--- config.mk ---
export PLATFORM = ihp-sg13g2
export DESIGN_NAME = uart_rx
export DESIGN_NICKNAME = d
export VERILOG_FILES = /design/src/rtl/uart_rx.sv
export SDC_FILE = /design/constraint.sdc
export NUM_CORES = 1
export LEC_CHECK = 0
export BUFFER_PORTS_ARGS = -buffer_cell sg13g2_buf_4
export CAP_MARGIN = 25
export CORE_UTILIZATION = 40
export DETAILED_ROUTE_END_ITERATION = 8
export PLACE_DENSITY = 0.67
export SYNTH_ARGS = -nofsm -noshare
export SYNTH_HDL_FRONTEND = slang
export SYNTH_SLANG_ARGS = --single-unit
--- constraint.sdc ---
create_clock -name clk -period 3.2 [get_ports clk]
set_input_delay 0.48 -clock clk [delete_from_list [all_inputs] [get_ports clk]]
set_output_delay 0.48 -clock clk [all_outputs]
set_load 0.02 [all_outputs]
--- src/rtl/uart_rx.sv ---
// uart_rx: 8N1 serial receiver, mid-bit sampling, one-cycle byte strobe.
// Define UART_RX_MAJORITY_EN for a 2-of-3 majority vote at each sample point.
module uart_rx #(
  parameter int CLK_PER_BIT = 5208
) (
  input  logic       clk,
  input  logic       rst_n,
  input  logic       rx,
  output logic [7:0] data_out,
  output logic       data_valid,
  output logic       frame_err,
  output logic       busy
);

  localparam int HALF = CLK_PER_BIT / 2;
  localparam logic [12:0] HALF_M1 = 13'(HALF - 1);
  localparam logic [12:0] FULL_M1 = 13'(CLK_PER_BIT - 1);

  typedef enum logic [2:0] {
    IDLE,
    START,
    DATA,
    STOP,
    WAIT_IDLE
  } state_t;

  state_t      state;
  logic        rx_m;
  logic        rx_s;
  logic [12:0] clk_count;
  logic [2:0]  bit_index;
  logic [7:0]  shift;
  logic        sample;

  // two-flop synchronizer, idle-high after reset
  always_ff @(posedge clk or negedge rst_n) begin
    if (!rst_n) begin
      rx_m <= 1'b1;
      rx_s <= 1'b1;
    end else begin
      rx_m <= rx;
      rx_s <= rx_m;
    end
  end

`ifdef UART_RX_MAJORITY_EN
  logic [1:0] hist;

  // last two synchronized values for the 2-of-3 vote
  always_ff @(posedge clk or negedge rst_n) begin
    if (!rst_n) begin
      hist <= 2'b11;
    end else begin
      hist <= {hist[0], rx_s};
    end
  end

  assign sample = (hist[1] & hist[0]) |
                  (hist[1] & rx_s) |
                  (hist[0] & rx_s);
`else
  assign sample = rx_s;
`endif

  // frame FSM with registered byte and strobes
  always_ff @(posedge clk or negedge rst_n) begin
    if (!rst_n) begin
      state      <= IDLE;
      clk_count  <= '0;
      bit_index  <= '0;
      shift      <= '0;
      data_out   <= '0;
      data_valid <= 1'b0;
      frame_err  <= 1'b0;
    end else begin
      data_valid <= 1'b0;
      frame_err  <= 1'b0;
      unique case (state)
        IDLE: begin
          if (!rx_s) begin
            state     <= START;
            clk_count <= '0;
          end
        end
        START: begin
          if (clk_count == HALF_M1) begin
            clk_count <= '0;
            if (!sample) begin
              state     <= DATA;
              bit_index <= '0;
            end else begin
              state <= IDLE;
            end
          end else begin
            clk_count <= clk_count + 13'd1;
          end
        end
        DATA: begin
          if (clk_count == FULL_M1) begin
            clk_count <= '0;
            shift     <= {sample, shift[7:1]};
            if (bit_index == 3'd7) begin
              state <= STOP;
            end else begin
              bit_index <= bit_index + 3'd1;
            end
          end else begin
            clk_count <= clk_count + 13'd1;
          end
        end
        STOP: begin
          if (clk_count == FULL_M1) begin
            clk_count <= '0;
            if (sample) begin
              data_out   <= shift;
              data_valid <= 1'b1;
              state      <= IDLE;
            end else begin
              frame_err <= 1'b1;
              state     <= WAIT_IDLE;
            end
          end else begin
            clk_count <= clk_count + 13'd1;
          end
        end
        WAIT_IDLE: begin
          if (rx_s) begin
            state <= IDLE;
          end
        end
        default: begin
          state <= IDLE;
        end
      endcase
    end
  end

  assign busy = (state != IDLE);

endmodule

==> results.md, run 1 <==
- Status: complete, no violations
- Int Pwr: approximately 830 µW
- Post-CTS Setup Bufs: 0
- Flops & latches, synth: 39
- Starting Density: around 41%
- Hold Path Class: reg -> reg
- # DRC: 0
- Synth area leaders: dfrbpq_1 (55%), mux2_1 (9.4%), nand3_1 (3.9%), nand2_1 (3.1%), nor2_1 (2.9%)
- Fin Clk Skew: 0.00504 ns
- Tap Count: 0
- Non-filler cells, final: roughly 220
- Clk pwr share: about a fifth
- Worst-Skew Late Latency: ~0.23 ns
- CORE AREA: about 8400 µm²
- WP data arrival: 1.04 ns
- Syn_nets: between 150 and 200
- Synthesis warning total: 1
- Pins over their fanout limit: 0
- Largest net degree at the start of global routing: 9
- Die Ht: roughly 130 µm
- Top FF cell, synth: dfrbpq_1
- Largest family of logic cells by synthesized area: simple AND/OR/NAND/NOR gates
- Final ANT Viol Nets: 0
- Final hold viol count: 0
- Clock-pin slew on the worst setup and hold paths: approximately 0.040 ns
- WL per Instance: 24.0 µm
- Hold_buf cts: 0
- FF-to-FF path depth: 5
- First-pass GRT wire length: 8870 µm
- Post-Place Cells: approximately 210
- Max frequency: between 600 and 700 MHz
- Cts bufs inserted: 9
- Multiplexer area fraction after synthesis: 9.42%
- Buf/Inv on CP: 3
- CTS tree: done
- Xor/xnor share of the synthesized area: 3.35%
- Fraction of layout cells with a size suffix above 1: between 10% and 20%
- H-tree depth: 3
- CP Capture Type: output port
- Filler cell count: 510
- Metal3 wire len: between 2000 and 2500 µm
- Clock sink total: 39
- Final TNS setup: 0 ns
- Detail Placement HPWL: between 3000 and 4000 µm
- Routed wl Metal4: just under 100 µm
- # Max-Cap Violations: 0
- Distinct cells, synth: 27
- Worst-path fanout max: 8
- Final WS setup: between 1.5 and 2 ns
- Rows: 24
- Diodes inserted: 0
- CP max stage cell: nand2_1
- Slew HR: 82.4%
- Worst Setup Slack post-DPL: ~1.7 ns
- CTS-repair resized insts: 0
- Synthesized cell area: around 3500 µm²
- PortBufs: 13
- Number of DRC markers in iteration 0: roughly 100
- Biggest area consumer among synthesized cells: dfrbpq_1
- Cell count after synthesis: 190
- Core Util, Final: between 40% and 50%
- Combinational share of power: around 7.0%
- Fin. max-slew vios: 0
- Layout area overhead: 10.2%
- CP Class: reg -> out
- CP Depth: 4
- Routed WL: 5250 µm
- Startpoint types: flop
- WHS Path Cells: 0
- CP Cell Sequence: buf_1 -> inv_1 -> nand2_1 -> buf_4
- Vias: approximately 1400
- Measured slew at the worst slew-check pin: ~0.44 ns
- Initial antenna violation count: 0
- # setup viols final: 0
- Max rail drop VDD: between 0.001 and 0.0015 V
- Sw frac: 17.3%
- GRT Util Overall: 4.98%
- NetSw: ~170 µW
- DIE AREA: roughly 16000 µm²
- Crit path max-delay family: buffers and inverters
- Simple-Gate Fraction of Synth Area: a little under a quarter
- Post-synthesis compound-gate area fraction: between 5 and 6%
- Drt pass-1 iters: 4
- Vias in the first global route: around 1500
- Clock buffer depth: 2
- Worst EP required: roughly 2.7 ns
- Period minus WS final: ~1.5 ns
- RSZ-0062 raised after global routing: no
- Fin crit share: a little under half
- DR vias/cell: roughly 6.3
- Final net count: 223
- Total congestion overflow: 0
- Syn avg cell area: ~18 µm²
- Global placement routability congestion: around 0.47
- Die width: 128 µm
- Register area share after synthesis: between 50 and 60%
- Clk root buf: buf_4
- PD cells: 263 nW/µm²
- DRT Metal2 WL: 2930 µm
- Yosys top cell area share: between 50 and 60%
- IO Pins: 14
- Leak: 0.302 µW
- Hold WS: 0.196 ns
- Sequential Power Share: between 70 and 80%
- Crit-path max cell delay: between 0.2 and 0.25 ns
cell families after synthesis:
kind of cell | count (synthesis)
compound gates | 21
buf+inv | 18
flops | 39
mux | 18
xor+xnor | 8
simple gates | 86
power by group through the flow:
| stage | combinational [µW] | clock [µW] | sequential (µW) |
|---|---|---|---|
| 5_1_grt | 79.8 | 240 | 727 |
| 2_1_floorplan | 50.2 | 0 | 724 |
| 3_3_place_gp | 68.7 | 0 | 730 |
| 4_1_cts | 70.3 | 218 | 723 |
| 6_report | 70.0 | 210 | 724 |
| 3_5_place_dp | 70.1 | 0 | 731 |
cells in the final DEF, fill, tap and decap left out:
cell | synthesis | routed
buf_1 | 4 | 12
a22oi_1 | 2 | 2
dfrbpq_1 | 39 | 39
nor2_2 | 1 | 1
xor2_1 | 5 | 5
and4_1 | 1 | 1
nand2b_1 | 7 | 7
nor4_1 | 5 | 5
nand2_1 | 15 | 15
o21ai_1 | 9 | 9
or2_1 | 3 | 3
nor4_2 | 2 | 2
nor2_1 | 14 | 14
nand3_1 | 15 | 15
buf_4 | 2 | 22
nor2b_1 | 2 | 2
nand4_1 | 8 | 8
and2_1 | 1 | 1
or3_1 | 1 | 1
mux2_1 | 18 | 18
and3_1 | 1 | 1
a21oi_1 | 9 | 9
xnor2_1 | 3 | 3
inv_1 | 12 | 13
nor3_1 | 9 | 9
a21o_1 | 1 | 1
nand2_2 | 1 | 1
stage by stage:
stage	power, µW	cell area (µm²)
6_report	1000	3820
5_1_grt	1050	3820
4_1_cts	1010	3820
3_5_place_dp	801	3690
3_3_place_gp	799	3690
2_1_floorplan	774	3470
state kept, by name, indices dropped and copies added (netlist names):
register and flops:
frame_err 1, data_out 8, state 3, rx_s 1, shift 8, bit_index 3
clk_count 13, data_valid 1, rx_m 1
routing by layer:
layer / global-route usage, % / vias up / part of all wire [%]
Metal2: 12.6 / 601 / 56
Metal1: - / 753 / -
Metal5: 0 / - / 0
Metal3: 7.78 / 21 / 42
Metal4: 0.117 / 0 / 1.9
final timing paths:
path / slack, ns / from / end
hold / removal: 0.20 / rx_m / rx_s
hold reg to reg: 0.20 / rx_m / rx_s
min in group asynchronous: 0.44 / rst_n / data_out[3]
setup reg to reg: 1.69 / clk_count[6] / shift[1]
max in group asynchronous: 2.06 / rst_n / bit_index[0]
setup / recovery: 1.68 / state[1] / busy
area by class of cell:
class / count / area, µm² / share of cell area (%)
clock buffer: 9 / 131 / 3.42
timing repair buffer: 25 / 276 / 7.22
multi-input combinational: 133 / 1430 / 37.5
sequential: 39 / 1910 / 50.0
clock inverter: 1 / 5.44 / 0.142
inverter: 12 / 65.3 / 1.71
synth_stat cells (all sizes together) (6+ instances only):
cell	number
nor3	9
buf	6
inv	12
nand2	16
o21ai	9
nor4	7
nand3	15
nand2b	7
nor2	15
mux2	18
nand4	8
a21oi	9
dfrbpq	39
No activity file was read; power rests on OpenSTA's default activity.
==> run 2, diff against run 1 <==
clock period = 1.4 ns   (was 3.2 ns; I/O delays follow)
==> results.md, run 2 (synthesized netlist as in run 1, its figures left out) <==
- Status: complete, no violations
- Cts bufs inserted: 9
- Pins over their fanout limit: 0
- Final hold viol count: 0
- Most common cell after layout, fill and taps aside: dfrbpq_1
- Measured slew at the worst slew-check pin: ~0.25 ns
- Final TNS setup: 0 ns
- Vias: around 1500
- Final ANT Viol Nets: 0
- Hold Path Class: in -> reg
- Number of DRC markers in iteration 0: 76
- Diodes inserted: 0
- Clk root buf: buf_4
- Cell Area, Placed: around 3800 µm²
- DR vias/cell: 6.34
- CORE AREA: approximately 8400 µm²
- Leak: approximately 0.30 µW
- Clock buffer depth: 2
- CP Capture Type: flop
- NetSw: approximately 400 µW
- Largest regs: clk_count x13, data_out x8, shift x8
- CTS-repair resized insts: 0
- Fin crit share: about nine tenths
- Clock sink total: 39
- Tap Count: 0
- Die Ht: between 100 and 150 µm
- Fraction of layout cells with a size suffix above 1: ~12%
- Total congestion overflow: 0
- Clk pwr share: 20.4%
- H-tree depth: 3
- Filler cell count: slightly below 500
- Final WS setup: roughly 0.12 ns
- # DRC: 0
- Max frequency: 783 MHz
- Most flops, register: clk_count
- RSZ-0062 raised after global routing: no
- CP Class: reg -> reg
- Multi-input logic area: between 1000 and 1500 µm²
- Detail Placement HPWL: between 4000 and 5000 µm
- Post-CTS Setup Bufs: 0
- Drt pass-1 iters: 4
- Non-filler cells, final: about 230
- Initial antenna violation count: 0
- Clock-pin slew on the worst setup and hold paths: 0.04 ns
- Worst Setup Slack post-DPL: ~0.11 ns
- Rows: 24
- CTS tree: done
- Startpoint types: flop
- Post-Place Cells: roughly 220
- Die width: 128 µm
- Worst-path fanout max: 8
- WL per Instance: ~23 µm
- Max reg flops: 13
- Hold_buf cts: 0
- DIE AREA: ~16000 µm²
- IO Pins: 14
- Slew HR: ~90%
- Period minus WS final: about 1.3 ns
- Post-Layout Inst Area: roughly 3900 µm²
- GRT Util Overall: under 10%
- Final net count: between 200 and 250
- FF/Latch Area: ~1900 µm²
- First-pass GRT wire length: between 8000 and 9000 µm
- PD cells: 590 nW/µm²
- Layout area overhead: 12.8%
- Max rail drop VDD: roughly 0.0044 V
- Sw frac: between 15 and 20%
- Combinational share of power: a little over 8%
- Hold WS: just over 0.1 ns
- Worst-Skew Late Latency: between 0.2 and 0.25 ns
- Routed WL: ~5400 µm
- Global placement routability congestion: roughly 0.45
- Starting Density: about two fifths
- Commonest cells after routing, fill and taps aside: dfrbpq_1 (39), buf_4 (22), buf_1 (21), mux2_1 (18)
- Int Pwr: 1910 µW
- # Max-Cap Violations: 0
- Fin Clk Skew: between 0.002 and 0.003 ns
- WP data arrival: about 1.4 ns
- Worst EP required: 1.50 ns
- # setup viols final: 0
- Sequential Power Share: between 70% and 80%
- Fin. max-slew vios: 0
- PortBufs: 13
- Largest net degree at the start of global routing: 9
- Vias in the first global route: 1553
run 2: cell types whose count changed in the layout (fill, tap and decap cells not counted), sizes merged:
cell  previous run  this run
buf             34        44
run 2: critical path, cell delays in order, from the launching register on:
cell	delay [ns]
dfrbpq_1	0.24
nand2_1	0.12
nor4_1	0.14
buf_1	0.13
nand2_2	0.08
or3_2	0.27
mux2_1	0.16
run 2: per-stage QoR:
stage | total power (µW) | util, %
final | 2310 | 46.5
after floorplan | 1770 | -
after global placement | 1840 | 44.9
after CTS | 2320 | 46.5
after detailed placement | 1850 | 44.9
after global routing | 2400 | 46.5
run 2: final timing paths:
| path | slack, ns | cells past startpoint | end | start |
|---|---|---|---|---|
| worst max-delay path | 0.12 | 6 | data_out[7] | clk_count[6] |
| worst min-delay path | 0.10 | 2 | rx_m | rx |
| worst max register to register | 0.12 | 6 | data_out[7] | clk_count[6] |
| max in group asynchronous | 0.79 | 3 | clk_count[10] | rst_n |
| worst min register to register | 0.20 | 0 | rx_s | rx_m |
| min in group asynchronous | 0.19 | 1 | bit_index[0] | rst_n |
run 2: layout make-up:
| class | instances | area share [%] |
|---|---|---|
| clock buffers | 9 | 3.34 |
| repair buffers | 35 | 9.32 |
| inverters | 12 | 1.67 |
| flip-flops and latches | 39 | 48.8 |
| multi-input cells | 133 | 36.7 |
| clock inverters | 1 | 0.139 |
run 2: power by group through the flow:
stage                     Sequential (µW)  Clock, µW  Combinational [µW]
final                                1640        470                 192
after global routing                 1650        525                 219
after floorplan                      1650          0                 115
after global placement               1660          0                 185
after detailed placement             1660          0                 188
after CTS                            1640        483                 189
run 2: per-layer routing:
| layer | global-route usage [%] | share of wire, % | vias up | wire [µm] |
|---|---|---|---|---|
| Metal5 | 0 | 0 | - | 0 |
| Metal4 | 0.175 | 2.7 | 0 | 143 |
| Metal3 | 8.04 | 44 | 30 | 2360 |
| Metal2 | 11.9 | 53 | 646 | 2870 |
| Metal1 | - | - | 776 | - |
==> run 3, diff against run 2 <==
SETUP_SLACK_MARGIN = 0.3   (was not set)
==> results.md, run 3 (synthesized netlist as in run 1, its figures left out) <==
- Global placement routability congestion: between 0.4 and 0.5
- Largest regs: clk_count x13, data_out x8, shift x8
- Fraction of layout cells with a size suffix above 1: 28.1%
- # DRC: 0
- First-pass GRT wire length: a little under 10000 µm
- Vias in the first global route: 1660
- Commonest cells after routing, fill and taps aside: buf_1 (36), dfrbpq_1 (27), buf_4 (24), mux2_1 (18)
- Rows: 24
- Clock-pin slew on the worst setup and hold paths: 0.04 ns
- Number of DRC markers in iteration 0: 71
- Final TNS setup: 0 ns
- Leak: roughly 0.28 µW
- # Max-Cap Violations: 0
- Worst-path fanout max: 4
- Initial antenna violation count: 0
- Clock buffer depth: 2
- H-tree depth: 3
- Fin. max-slew vios: 0
- Period minus WS final: roughly 1.2 ns
- WP data arrival: approximately 1.3 ns
- Diodes inserted: 0
- Cts bufs inserted: 9
- Worst-Skew Late Latency: around 0.23 ns
- WHS Path Cells: 2
- DIE AREA: between 15000 and 20000 µm²
- Largest net degree at the start of global routing: 9
- FF-to-FF path depth: 6
- Max reg flops: 13
- Final hold viol count: 0
- Detail Placement HPWL: just under 4000 µm
- DR vias/cell: approximately 6.2
- PortBufs: 13
- Slew HR: between 80% and 90%
- Measured slew at the worst slew-check pin: between 0.2 and 0.3 ns
- Tot Pwr: roughly 2500 µW
- Fin Clk Skew: 0.00669 ns
- RSZ-0062 raised after global routing: yes
- Core Util, Final: about half
- GRT Util Overall: under 10%
- Pins over their fanout limit: 0
- Flop2flop setup slack: ~0.24 ns
- Clock sink total: 39
- DRT Metal2 WL: 3330 µm
- PD cells: 570 nW/µm²
- Startpoint types: flop
- Cell Area, Placed: between 3000 and 4000 µm²
- Layout area overhead: 25.4%
- # setup viols final: 0
- Worst Setup SP: clk_count[7]
- Max frequency: approximately 860 MHz
- Post-Layout Inst Area: ~4300 µm²
- Final net count: ~260
- Total congestion overflow: 0
- Critical Path Sink: shift[7]
- Worst EP required: roughly 1.5 ns
- Routed WL: ~6200 µm
- Hold Path Class: in -> reg
- Drt pass-1 iters: 5
- Vias: 1622
- CTS tree: done
- Clk root buf: buf_4
- Routed wl Metal4: between 200 and 300 µm
- Tap Count: 0
- Worst r2r dst: shift[7]
- Metal3 wire len: 2540 µm
- Filler cell count: between 400 and 500
- Status: complete, no violations
- CP Class: reg -> reg
- Fin crit share: between 80% and 90%
- WL per Instance: approximately 23 µm
- IO Pins: 14
- Die Ht: roughly 130 µm
- Max rail drop VDD: about 0.0033 V
- CORE AREA: about 8400 µm²
- Final ANT Viol Nets: 0
- Worst R2R Start: clk_count[7]
- Most common cell after layout, fill and taps aside: buf_1
- Starting Density: about two fifths
- Hold WS: 0.101 ns
- Most flops, register: clk_count
- CP Capture Type: flop
- Die width: around 130 µm
==> run 3: cell types whose count changed in the layout (fill, tap and decap cells not counted), sizes merged <==
cell,previous run,this run
buf,44,78
==> run 3: worst min-delay path by stage <==
stage | startpoint | end | slack [ns]
after global placement | rx_m | rx_s | 0.18
after detailed placement | rx_m | rx_s | 0.19
final | rx | rx_m | 0.10
after CTS | rx | rx_m | 0.09
after global routing | rx | rx_m | 0.08
after floorplan | rx_m | rx_s | 0.18
==> run 3: area by class of cell <==
type	count	area, µm²	area share (%)
repair buffers	63	642	14.8
flip-flops and latches	39	1930	44.4
multi-input cells	133	1530	35.2
inverters	12	65.3	1.50
clock inverters	1	5.44	0.125
clock buffers	15	174	4.00
==> run 3: layer usage <==
metal	global-route usage, %	vias up	share of wire [%]
Metal4	0.321	0	4.7
Metal5	0	-	0
Metal1	-	841	-
Metal3	8.56	51	41
Metal2	13.8	730	54
==> run 3: worst max-delay path: stages (launching register included) <==
cell and delay, ns:
dfrbpq_2 0.19, or2_1 0.14, nor4_2 0.10, buf_2 0.12, and4_1 0.22, buf_8 0.11
mux2_1 0.16
==> run 3: power by group <==
group          switching, µW  total (µW)  internal [µW]
clock                    258         544            286
combinational            157         293            136
sequential              40.0        1640           1600
==> run 3: per-stage QoR <==
step	worst slack, ns	std cells
CTS	0.215	254
detailed placement	0.114	217
finish	0.244	263
floorplan	0.233	190
global placement	0.118	217
global route	0.157	263
==> run 3: timing repair <==
item | in CTS | in global routing
setup buffers | 21 | 9
pin swaps | 13 | 15
setup endpoints to repair | 35 | 35
resized for setup | 25 | 16
hold buffers | 0 | 0
